<file path="config.mk">
export PLATFORM = asap7
export DESIGN_NAME = capture_ctrl
export DESIGN_NICKNAME = d
export VERILOG_FILES = /design/src/rtl/capture_ctrl.sv
export SDC_FILE = /design/constraint.sdc
export NUM_CORES = 1
export LEC_CHECK = 0
export BUFFER_PORTS_ARGS = -buffer_cell BUFx4_ASAP7_75t_R
export CAP_MARGIN = 20
export CORE_MARGIN = 1
export CORE_UTILIZATION = 50
export CORNER = TC
export DETAILED_ROUTE_END_ITERATION = 6
export GPL_TIMING_DRIVEN = 0
export MAX_ROUTING_LAYER = M5
export PLACE_DENSITY = 0.71
export SLEW_MARGIN = 30
export SYNTH_ARGS = -nofsm -noshare
export SYNTH_HDL_FRONTEND = slang
export SYNTH_SLANG_ARGS = --single-unit
</file>
<file path="constraint.sdc">
# times in ps, capacitances in fF
create_clock -name clk -period 1760 [get_ports clk]
set_input_delay 88 -clock clk [delete_from_list [all_inputs] [get_ports clk]]
set_output_delay 88 -clock clk [all_outputs]
set_load 10 [all_outputs]
</file>
<file path="src/rtl/capture_ctrl.sv">
// capture_ctrl: sequences decimated sample writes into the shared RAMqueue
// write port, tracks pre-trigger fill, arms the trigger and counts the
// post-trigger samples. On completion it pulses set_capture_done, leaving
// waddr pointing at the oldest sample for read-out.
//
// state   | meaning
// --------+--------------------------------------------------------------
// IDLE    | waiting for capture_en with capture_done clear
// CAPTURE | pre-trigger fill; trigger accepted once armed
// POST    | writing trig_pos samples after the accepted trigger
// DONE    | single cycle; pulses set_capture_done, then back to IDLE
module capture_ctrl #(
  parameter int ENTRIES = 384,
  parameter int AW      = 9
) (
  input  logic          clk,
  input  logic          rst_n,
  input  logic          capture_en,
  input  logic          capture_done,
  input  logic          triggered,
  input  logic [3:0]    decimator,
  input  logic [AW-1:0] trig_pos,
  output logic          we,
  output logic [AW-1:0] waddr,
  output logic          armed,
  output logic          capturing,
  output logic          set_capture_done
);

  typedef enum logic [1:0] {
    S_IDLE    = 2'd0,
    S_CAPTURE = 2'd1,
    S_POST    = 2'd2,
    S_DONE    = 2'd3
  } state_t;

  localparam logic [AW-1:0] LAST_ADDR = AW'(ENTRIES - 1);
  localparam logic [AW-1:0] FULL_CNT  = AW'(ENTRIES);
  localparam logic [AW:0]   ENTRIES_W = (AW+1)'(ENTRIES);

  state_t        state_q, state_d;
  logic [15:0]   dec_cnt_q, dec_cnt_d;
  logic [AW-1:0] waddr_q, waddr_d;
  logic [AW-1:0] smpl_cnt_q, smpl_cnt_d;
  logic [AW-1:0] post_cnt_q, post_cnt_d;
  logic          armed_q, armed_d;

  logic [15:0]   dec_max;
  logic [AW-1:0] tp;
  logic [AW:0]   arm_thr;
  logic [AW:0]   fill_nx;
  logic          active;
  logic          smpl_en;
  logic          we_nx;

  assign dec_max = 16'((17'd1 << decimator) - 17'd1);
  assign tp      = (trig_pos > LAST_ADDR) ? LAST_ADDR : trig_pos;
  assign arm_thr = ENTRIES_W - {1'b0, tp};
  assign active  = (state_q == S_CAPTURE) || (state_q == S_POST);
  assign smpl_en = (dec_cnt_q == dec_max);

  assign we               = active & smpl_en;
  assign waddr            = waddr_q;
  assign armed            = armed_q;
  assign capturing        = active;
  assign set_capture_done = (state_q == S_DONE);

  // Next-state, counter and address update logic.
  always_comb begin
    state_d    = state_q;
    dec_cnt_d  = '0;
    waddr_d    = waddr_q;
    smpl_cnt_d = smpl_cnt_q;
    post_cnt_d = post_cnt_q;

    if (active) begin
      dec_cnt_d = smpl_en ? 16'd0 : dec_cnt_q + 16'd1;
      if (we) waddr_d = (waddr_q == LAST_ADDR) ? '0 : waddr_q + AW'(1);
    end

    case (state_q)
      S_IDLE: begin
        if (capture_en && !capture_done) begin
          state_d    = S_CAPTURE;
          waddr_d    = '0;
          smpl_cnt_d = '0;
          post_cnt_d = '0;
          dec_cnt_d  = '0;
        end
      end
      S_CAPTURE: begin
        if (we && (smpl_cnt_q != FULL_CNT)) smpl_cnt_d = smpl_cnt_q + AW'(1);
        if (!capture_en)                    state_d = S_IDLE;
        else if (triggered && armed_q)      state_d = (tp == '0) ? S_DONE : S_POST;
      end
      S_POST: begin
        if (we) post_cnt_d = post_cnt_q + AW'(1);
        if (!capture_en)                    state_d = S_IDLE;
        else if (we && (post_cnt_d >= tp))  state_d = S_DONE;
      end
      S_DONE: begin
        state_d = S_IDLE;
      end
      default: begin
        state_d = S_IDLE;
      end
    endcase

    // armed looks one cycle ahead: it is visible during the cycle whose
    // write completes the pre-trigger fill, so a trigger accepted in that
    // cycle leaves exactly ENTRIES samples in the buffer.
    we_nx   = (dec_cnt_d == dec_max);
    fill_nx = {1'b0, smpl_cnt_d} + {{AW{1'b0}}, we_nx};
    case (state_d)
      S_CAPTURE: armed_d = (fill_nx >= arm_thr);
      S_POST:    armed_d = armed_q;
      default:   armed_d = 1'b0;
    endcase
  end

  // State and counter registers.
  always_ff @(posedge clk or negedge rst_n) begin
    if (!rst_n) begin
      state_q    <= S_IDLE;
      dec_cnt_q  <= '0;
      waddr_q    <= '0;
      smpl_cnt_q <= '0;
      post_cnt_q <= '0;
      armed_q    <= 1'b0;
    end else begin
      state_q    <= state_d;
      dec_cnt_q  <= dec_cnt_d;
      waddr_q    <= waddr_d;
      smpl_cnt_q <= smpl_cnt_d;
      post_cnt_q <= post_cnt_d;
      armed_q    <= armed_d;
    end
  end

endmodule

</file>
==> metrics.yaml, run 1 <==
internal_power_mw: 0.0304
antenna_cells: 0
ys_warn_count: 1
clkLatencyLatePin_ps: 64
worstHoldPathType: "in2async"
viasPerCell: 7.61
relSlewSlack_pct: 60.1
grt_util_all_layers_pct: 12.7
grt_max_degree: 47
tns_ps: 0
postRouteAntennaNets: 0
drt_first_pass_iters: 4
die_h_um: 13.9
first_iter_violations: 150
io_buffers: 25
place_hpwl_um: 1210
finalSetupViolations: 0
cts_tree: "done"
path_clk_slew_ps: 32
cellLeakagePower_nw: 65.1
synthCells: 575
slowest_stage: "DFFASRHQNx1"
rsz0062_at_grt: "no"
netSwitchingPower_mw: 0.0229
seqPwrFrac_pct: 32.1
via_count: 5626
io_pins: 31
grt_first_pass_wirelength_um: 2460
worstPathCellList: "OR5x1, BUFx3, OR3x1, OR4x1, XNOR2x1, NAND2x1, OA211x2, AND4x1, AND5x2, BUFx6f, AND3x4, AO21x1, AO21x1, OA21x2, AND4x1, AO211x2"
ctsResizeCount: 0
cts-hold-fix-buffers: 0
row_count: 43
fin_nets: 670
timing.final.crit_share_pct: 35.4
final.setup_skew_ps: 5.15
areaGrowthSynthToFinish_pct: 11.4
clockBufferDepth: 2
n_fill_cell: 771
overflow: 0
avgSynthCellArea_um2: 0.124
critical-path-top-delay-family: "simple AND/OR/NAND/NOR gates"
die_w_um: 13.9
seqCellArea_um2: 17.4
drc_errors: 0
cp.required_ps: 1808
status: "finished clean"
multi_input_area_um2: 47.4
max_stage_delay_ps: 90
r2r-start: "dec_cnt_q[1]$_DFF_PN0_"
synth_ff_type: "DFFASRHQNx1"
start_kind: "flop"
gp_congestion: 0.654
worst_pin_slew_ps: 128
coreArea_um2: 138
die_area_um2: 194
min_period_ps: 623
synthArstFlopShare_pct: 100
ys_ff_latch: 46
ctsHtreeMaxLevel: 2
max_freq_mhz: 1600
ys_seq_area_share_pct: 24.5
cts_sinks: 46
ir_drop_v: 0.000311
r2r-end: "armed$_DFFE_PN0N_"
wirelength_um: 1560
numCtsBuffers: 5
comb_power_share_pct: 31.9
drv_cap: 0
power.share.clock_pct: 36.0
timing.hold.ws_ps: 37.4
rrSetupSlack_ps: 1137
crit_buf_inv: 2
powerDensity_nw_per_um2: 674
worstPathArrival_ps: 672
synth_area_um2: 71.1
crit_type: "reg2reg"
r2r_cells: 16
final_layout_size_suffix_gt1_share_pct: 30.6
routedWlPerCell_um: 2.11
maxSlewViolCount: 0
switching_share_pct: 42.9
root_buffer: "BUFx4"
synth.distinct_cells: 45
end_kind: "flop"
crit_fanout: 10
finalHoldViolCount: 0
grt_pass1_vias: 4977
cts_setup_buffers: 0
start_util_pct: 51.5
registers in the layout, indices dropped and copies added, names as in the netlist:
register	flops
waddr	9
armed	1
state_q	2
smpl_cnt_q	9
post_cnt_q	9
dec_cnt_q	16
power groups by stage:
stage,clock (mW),sequential (mW),combinational [mW]
2_1_floorplan,0,0.0177,0.0135
3_3_place_gp,0,0.0177,0.0167
3_5_place_dp,0,0.0177,0.0168
4_1_cts,0.0196,0.0171,0.0168
5_1_grt,0.0206,0.0171,0.0177
6_report,0.0192,0.0171,0.0170
worst register-to-register path, stage by stage, from the launching register on:
cell,delay (ps)
DFFASRHQNx1,90
OR5x1,54
BUFx3,26
OR3x1,42
OR4x1,49
XNOR2x1,31
NAND2x1,13
OA211x2,28
AND4x1,32
AND5x2,46
BUFx6f,27
AND3x4,32
AO21x1,30
AO21x1,24
OA21x2,22
AND4x1,32
AO211x2,30
cell families after synthesis:
group / count (synthesis) / synth area share (%)
adder cells (fa/ha/maj): 2 / 0.369
other: 1 / 0.0615
AO/OA/AOI/OAI: 148 / 25.2
AND/OR/NAND/NOR: 252 / 34.8
buffers and inverters: 98 / 8.74
flip-flops: 46 / 24.5
XOR/XNOR: 28 / 6.36
synthesized netlist by cell type, types with 6 or more instances:
library cell	count	area (um2)
NAND3x1	8	1.28
OR3x1	34	2.97
AND3x1	37	3.24
AND2x2	18	1.57
OAI22x1	8	1.17
DFFASRHQNx1	46	17.4
NOR2x1	28	2.45
AO21x1	39	3.41
OA211x2	6	0.700
BUFx6f	6	0.875
OR2x2	21	1.84
NOR3x1	6	0.962
XNOR2x2	20	3.21
OR4x1	23	2.35
OA21x2	32	3.27
AO32x1	11	1.28
NAND2x1	37	3.24
XOR2x2	6	0.962
AND4x1	22	2.25
AOI211x1	6	1.05
OAI21x1	20	2.33
INVx1	57	2.49
BUFx2	29	2.11
AND5x1	6	0.700
through the flow:
stage	area [um2]	setup WS [ps]	cells	util, %	total power [mW]
final	79.2	1137	739	57.4	0.0533
after global routing	79.2	1126	739	57.4	0.0555
after CTS	79.2	1140	739	57.4	0.0535
after detailed placement	78.1	1079	731	56.6	0.0345
after global placement	78.1	1081	731	56.6	0.0344
after floorplan	73.1	1143	620	-	0.0313
worst max path at each step:
stage | from | endpoint | slack [ps] | cells after the start
floorplan | decimator[0] | armed$_DFFE_PN0N_ | 1143 | 17
global placement | decimator[2] | armed$_DFFE_PN0N_ | 1081 | 18
detailed placement | decimator[2] | armed$_DFFE_PN0N_ | 1079 | 18
CTS | dec_cnt_q[1]$_DFF_PN0_ | armed$_DFFE_PN0N_ | 1140 | 16
global route | dec_cnt_q[1]$_DFF_PN0_ | armed$_DFFE_PN0N_ | 1126 | 16
finish | dec_cnt_q[1]$_DFF_PN0_ | armed$_DFFE_PN0N_ | 1137 | 16
layer usage:
metal	wire length [um]	track usage [%]	part of all wire, %	vias up
M5	34	1.82	2.2	0
M2	598	22.5	38	3088
M1	-	-	-	2168
M4	133	2.07	8.5	42
M3	792	20.7	51	328
M6	0	-	0	0
M7	0	-	0	-
final cells by class:
class	count	area share (%)
buffer	41	4.69
timing repair buffer	25	3.22
inverter	57	3.15
clock buffer	5	0.644
multi-input combinational	430	59.8
tap	86	3.17
clock inverter	3	0.718
sequential	46	22.0
tie	46	2.54
layout by cell type (no fill, tap or decap), drive strengths merged, types with 2 or more instances in the layout:
| cell type | count |
|---|---|
| OR2 | 21 |
| NAND3 | 8 |
| XNOR2 | 22 |
| BUF | 71 |
| XOR2 | 6 |
| MAJ | 2 |
| OA21 | 32 |
| AO31 | 4 |
| OA22 | 2 |
| OR5 | 5 |
| INV | 59 |
| AND4 | 25 |
| OR4 | 23 |
| AO211 | 5 |
| AO22 | 2 |
| AO221 | 3 |
| OA211 | 6 |
| AOI211 | 6 |
| NOR2 | 28 |
| AO21 | 39 |
| AO32 | 11 |
| OA31 | 2 |
| DFFASRHQN | 46 |
| OAI21 | 20 |
| AND2 | 19 |
| AOI21 | 5 |
| TIEHI | 46 |
| AND3 | 38 |
| AND5 | 8 |
| OR3 | 34 |
| NAND2 | 37 |
| NOR3 | 6 |
| OAI22 | 8 |
Note: power is estimated with default switching activity, not from simulation.
==> run 2: changes to the inputs <==
--- a/config.mk
+++ b/config.mk
@@ -13,7 +13,7 @@
 export DETAILED_ROUTE_END_ITERATION = 6
 export GPL_TIMING_DRIVEN = 0
 export MAX_ROUTING_LAYER = M5
-export PLACE_DENSITY = 0.71
+export PLACE_DENSITY = 0.74
 export SLEW_MARGIN = 30
 export SYNTH_ARGS = -nofsm -noshare
 export SYNTH_HDL_FRONTEND = slang
==> constraint.sdc (replaced) <==
# times in ps, capacitances in fF
create_clock -name clk -period 550 [get_ports clk]
set_input_delay 27.5 -clock clk [delete_from_list [all_inputs] [get_ports clk]]
set_output_delay 27.5 -clock clk [all_outputs]
set_load 10 [all_outputs]
==> run 2 against run 1 <==
Effect of this change: the flow now finishes with violations (negative setup slack); sequential power grew to 3.2 times the previous value; total power rose to 3.3 times the previous value; clock power rose to 3.2 times the previous value; non-clock buffer count grew 36; worst hold slack got worse by 32 ps; die area stayed put; cell area increased by 4.6%; register-to-register slack got worse by 1200 ps; critical endpoint unchanged; largest power group unchanged.
==> metrics.yaml, run 2 (same netlist as run 1, synthesis figures left out) <==
worstPathArrival_ps: 635
critical-path-top-delay-family: "simple AND/OR/NAND/NOR gates"
m2Wirelength_um: 583
antenna_cells: 0
clkLatencyLatePin_ps: 63
r2r-end: "armed$_DFFE_PN0N_"
fin_area_um2: 82.9
dr_wl_m4_um: 145
wirelength_um: 1630
grt_max_degree: 40
path_clk_slew_ps: 31
status: "finished with violations"
min_period_ps: 573
final_common_cell: "INVx1"
rrSetupSlack_ps: -23
cp.required_ps: 612
ir_drop_v: 0.00112
root_buffer: "BUFx4"
placement.cell_area_um2: 78.1
grt_first_pass_wirelength_um: 2610
cts_sinks: 46
viasPerCell: 7.57
ctsHtreeMaxLevel: 2
routedWlPerCell_um: 2.10
areaGrowthSynthToFinish_pct: 16.6
finalSetupViolations: 1
totalPowerFinal_mw: 0.174
drv_cap: 0
cellLeakagePower_nw: 72.3
final_layout_size_suffix_gt1_share_pct: 35.1
postRouteAntennaNets: 0
row_count: 43
gp_congestion: 0.658
drc_errors: 0
setup_ws_ps: -23.3
crit_type: "reg2reg"
grt_pass1_vias: 5476
worst_pin_slew_ps: 117
slowest_stage: "DFFASRHQNx1"
clockBufferDepth: 2
io_buffers: 25
worstHoldPathType: "in2async"
via_count: 5869
fin_nets: 706
largest_reg_flops: 16
end_kind: "flop"
crit_fanout: 5
powerDensity_nw_per_um2: 2100
numCtsBuffers: 5
crit_buf_inv: 2
m3_length_um: 862
timing.final.crit_share_pct: 104
first_iter_violations: 189
overflow: 0
start_util_pct: 51.5
rsz0062_at_grt: "yes"
grt_util_all_layers_pct: 13.5
r2r-start: "dec_cnt_q[0]$_DFF_PN0_"
place_ws_ps: -67.1
worstPathCellList: "BUFx6f, OR5x1, OR4x1, OR2x2, XNOR2x2, NAND2x2, OR3x1, AND3x1, AND5x2, BUFx6f, OA211x2, OR4x1, AO31x2, OA221x2, MAJx2, AO211x2"
max_stage_delay_ps: 65
r2r_cells: 16
max_freq_mhz: 1740
crit_cells: 16
relSlewSlack_pct: 63.5
die_w_um: 13.9
largest_register: "dec_cnt_q"
coreArea_um2: 138
finalHoldViolCount: 0
violations: "negative setup slack"
maxSlewViolCount: 0
die_area_um2: 194
start_kind: "flop"
drt_first_pass_iters: 4
layout_common_cells: "56 x INVx1, 46 x DFFASRHQNx1, 46 x TIEHIx1, 39 x AO21x1"
die_h_um: 13.9
timing.hold.ws_ps: 5.04
cts_tree: "done"
place_hpwl_um: 1230
final.setup_skew_ps: 5.42
io_pins: 31
## run 2: changes by cell type in the layout (fill, tap and decap cells not counted), moves of 2 or more
cell,change
BUFx2,+2
BUFx3,+32
BUFx6f,+2
NAND2x2,+2
NAND2x1,-2
## run 2: repair_timing
item | in CTS | in global routing
endpoints found under the hold margin | 47 | 0
pin swaps | 12 | 10
gates resized for setup | 10 | 0
setup buffers | 25 | 7
endpoints found under the setup margin | 1 | 1
gates cloned | 1 | 0
hold buffers | 4 | 0
## run 2: worst min-delay path: cells and delay by family
| kind | cells | cell delay, ps |
|---|---|---|
| buf+inv | 3 | 75 |
## run 2: cell type report
type / instances / area, um2
well taps: 86 / 2.51
inverters: 57 / 2.51
flip-flops and latches: 46 / 17.4
repair buffers: 62 / 5.79
clock inverters: 3 / 0.554
fillers: 758 / 55.1
tie cells: 46 / 2.01
clock buffers: 5 / 0.510
multi-input cells: 430 / 47.8
plain buffers: 40 / 3.72
## run 2: where the power goes
group	leakage (nW)	switching [mW]	total, mW	internal [mW]
sequential	6.49	0.000239	0.0545	0.0542
clock	1.05	0.0405	0.0611	0.0206
combinational	64.8	0.0334	0.0583	0.0248
## run 2: per-stage QoR
stage | util (%) | cells | setup TNS, ps
6_report | 60.1 | 775 | -23.3
5_1_grt | 60.1 | 775 | -31.9
3_5_place_dp | 56.6 | 731 | -67.1
2_1_floorplan | - | 620 | -20.1
3_3_place_gp | 56.6 | 731 | -64.6
4_1_cts | 59.7 | 769 | -23.1
## run 2: how the worst max path moves through the flow
stage / to / start
floorplan: armed$_DFFE_PN0N_ / dec_cnt_q[1]$_DFF_PN0_
global placement: armed$_DFFE_PN0N_ / decimator[2]
detailed placement: armed$_DFFE_PN0N_ / decimator[2]
CTS: armed$_DFFE_PN0N_ / dec_cnt_q[0]$_DFF_PN0_
global route: armed$_DFFE_PN0N_ / dec_cnt_q[11]$_DFF_PN0_
finish: armed$_DFFE_PN0N_ / dec_cnt_q[0]$_DFF_PN0_
## run 2: layer usage
metal,part of all wire (%),global-route usage (%),vias up
M6,0,-,0
M3,53,22.9,377
M7,0,-,-
M5,2.2,2.03,0
M1,-,-,2240
M2,36,23.1,3213
M4,8.9,2.05,39
==> run 3: changes to the inputs <==
--- a/config.mk
+++ b/config.mk
@@ -5,6 +5,7 @@
 export SDC_FILE = /design/constraint.sdc
 export NUM_CORES = 1
 export LEC_CHECK = 0
+export ABC_AREA = 1
 export BUFFER_PORTS_ARGS = -buffer_cell BUFx4_ASAP7_75t_R
 export CAP_MARGIN = 20
 export CORE_MARGIN = 1
==> run 3 against run 2 <==
Effect of this change: sequential power up 22%; worst setup slack better by 17 ps; critical path depth up 7; critical endpoint unchanged; via count up 2.9%; cell count up 20%; the flow still finishes with violations (negative setup slack); largest power group is now combinational cells; largest cell class unchanged; total power up 110%.
==> metrics.yaml, run 3 <==
status: "finished with violations"
violations: "negative setup slack"
path_clk_slew_ps: 30
routedWlPerCell_um: 1.79
top_usage_layer: "M3"
viasPerCell: 6.51
maxSlewViolCount: 0
clkLatencyLatePin_ps: 61
fin_cells: 927
start_kind: "flop"
synth_top_cell_by_area: "DFFASRHQNx1"
first_iter_violations: 92
m3_usage_pct: 21.0
gr-usage-m4_pct: 1.38
synth_area_um2: 84.4
synthCells: 725
rsz0062_at_grt: "yes"
grt_pass1_vias: 5705
worstPathCellList: "BUFx3, NAND3x1, NAND2x1, NAND2x1, NOR2x1, NAND2x1, OAI21x1, BUFx6f, NOR2x2, XNOR2x1, NOR2x1, NAND2x1, NOR2x1, NAND3x2, NOR2x2, NAND2x2, NOR2x2, NOR2x1, NAND2x1, AND2x2, OAI21x1, AOI21x1, OAI21x1"
yosys.cell_count.top_type: "INVx1"
place_hpwl_um: 1340
dpl.cell_count: 890
synth_top_area_share_pct: 20.6
place_ws_ps: -50.9
grt_max_degree: 46
fin_nets: 850
final.setup_skew_ps: 3.94
row_count: 47
m3_length_um: 919
setup_ws_ps: -6.30
crit_fanout: 5
largest_register: "dec_cnt_q"
min_period_ps: 556
max_freq_mhz: 1800
n_fill_cell: 858
dr_wl_m4_um: 109
antenna_cells: 0
timing.final.crit_share_pct: 101
drt_first_pass_iters: 4
synth_common_cells: "135 x INVx1, 96 x NOR2x1, 81 x NAND2x1"
finalSetupViolations: 1
avgSynthCellArea_um2: 0.116
final_layout_size_suffix_gt1_share_pct: 27.1
synthArstFlopShare_pct: 100
crit_type: "reg2reg"
io_pins: 31
relSlewSlack_pct: 61.6
ys_warn_count: 1
coreArea_um2: 164
drv_cap: 0
m2Wirelength_um: 601
cts_sinks: 46
final_common_cell: "INVx1"
synth_ff_type: "DFFASRHQNx1"
finalHoldViolCount: 0
final_util_pct: 58.4
areaGrowthSynthToFinish_pct: 13.8
drc_errors: 0
overflow: 0
slowest_stage: "DFFASRHQNx1"
worst_path_most_repeated_cell: "NAND2x1"
m2_usage_pct: 19.8
worst_pin_slew_ps: 123
cp.required_ps: 594
wirelength_um: 1660
totalPowerFinal_mw: 0.367
die_area_um2: 225
worstHoldPathType: "in2reg"
max_stage_delay_ps: 82
layout_common_cells: "131 x INVx1, 90 x NOR2x1, 79 x NAND2x1, 55 x OAI21x1, 50 x XOR2x2"
ys_seq_area_share_pct: 20.6
cellLeakagePower_nw: 78.8
powerDensity_nw_per_um2: 3820
end_kind: "flop"
via_count: 6037
ir_drop_v: 0.00167
tns_ps: -6.30
grt_first_pass_wirelength_um: 2690
numCtsBuffers: 5
worstPathArrival_ps: 601
synthTopCellsByArea: "DFFASRHQNx1 21%, NOR2x1 9.9%, XOR2x2 9.5%"
start_util_pct: 51.3
die_w_um: 15.0
postRouteAntennaNets: 0
largest_reg_flops: 16
cts_tree: "done"
ctsHtreeMaxLevel: 2
root_buffer: "BUFx4"
io_buffers: 26
gp_congestion: 0.642
clockBufferDepth: 2
die_h_um: 15.0
grt_util_all_layers_pct: 11.9
synth.distinct_cells: 40
ys_ff_latch: 46
-- run 3: changes by cell type after synthesis, moves of 17 or more --
| cell | change |
|---|---|
| NAND3x1 | +19 |
| OAI21x1 | +35 |
| AOI21x1 | +24 |
| INVx1 | +78 |
| XNOR2x2 | -18 |
| OR3x1 | -28 |
| BUFx2 | -18 |
| OR2x2 | -18 |
| NAND2x1 | +44 |
| OA21x2 | -17 |
| OR4x1 | -22 |
| XOR2x2 | +44 |
| NOR2x1 | +68 |
| AND4x1 | -20 |
-- run 3: path summary, 6_finish.rpt --
check | startpoint | to | slack (ps) | cells past startpoint
max | dec_cnt_q[1]$_DFF_PN0_ | armed$_DFFE_PN0N_ | -6 | 23
min | capture_en | state_q[1]$_DFF_PN0_ | 11 | 3
max reg2reg | dec_cnt_q[1]$_DFF_PN0_ | armed$_DFFE_PN0N_ | -6 | 23
min reg2reg | waddr[5]$_DFF_PN0_ | waddr[5]$_DFF_PN0_ | 70 | 1
max in group asynchronous | rst_n | post_cnt_q[6]$_DFFE_PN0P_ | 472 | 4
min in group asynchronous | rst_n | post_cnt_q[8]$_DFFE_PN0P_ | 15 | 3
-- run 3: final cells by class --
type | instances | area (um2) | area share [%]
clock buffers | 6 | 0.714 | 0.743
flip-flops and latches | 46 | 17.4 | 18.1
clock inverters | 2 | 0.190 | 0.197
plain buffers | 21 | 2.65 | 2.76
well taps | 94 | 2.74 | 2.85
tie cells | 46 | 2.01 | 2.09
inverters | 138 | 6.23 | 6.48
repair buffers | 55 | 5.32 | 5.54
multi-input cells | 519 | 58.8 | 61.2
-- run 3: critical path: cells and delay by family, from the launching register on --
| family | cells | cell delay [ps] |
|---|---|---|
| compound gates | 4 | 66 |
| xor+xnor | 1 | 25 |
| buf+inv | 2 | 60 |
| flops | 1 | 82 |
| simple gates | 16 | 300 |
-- run 3: stage by stage --
stage | instance area, um2 | hold WS (ps)
CTS | 95.3 | 9.63
global placement | 91.9 | 54.6
global route | 96.1 | 8.22
finish | 96.1 | 11.3
detailed placement | 91.9 | 55.3
floorplan | 86.5 | 6.34
-- run 3: cells by family (layout without fill, tap and decap cells) --
kind of cell	Yosys count	in the layout	share of synthesized area (%)
buf+inv	159	222	10.2
compound gates	151	151	19.7
fa+ha+maj	3	3	0.466
other cells	1	46	0.0518
simple gates	309	309	38.3
xor+xnor	56	56	10.7
flops	46	46	20.6
-- run 3: per-layer routing --
layer / part of all wire [%] / up-vias
M1: - / 2462
M2: 36 / 3314
M3: 55 / 238
M4: 6.6 / 23
M5: 1.5 / 0
M6: 0 / 0
M7: 0 / -
-- run 3: timing repair --
action                                 4_1_cts  5_1_grt
setup endpoints to repair                    1        1
hold buffers                                 3        0
pin swaps                                   11       16
endpoints found under the hold margin       46        0
gates resized for setup                     13        0
setup buffers                               17        9
-- run 3: where the power goes --
group | internal (mW) | switching, mW
sequential | 0.0614 | 0.00487
combinational | 0.0906 | 0.147
clock | 0.0262 | 0.0369
total | 0.178 | 0.189
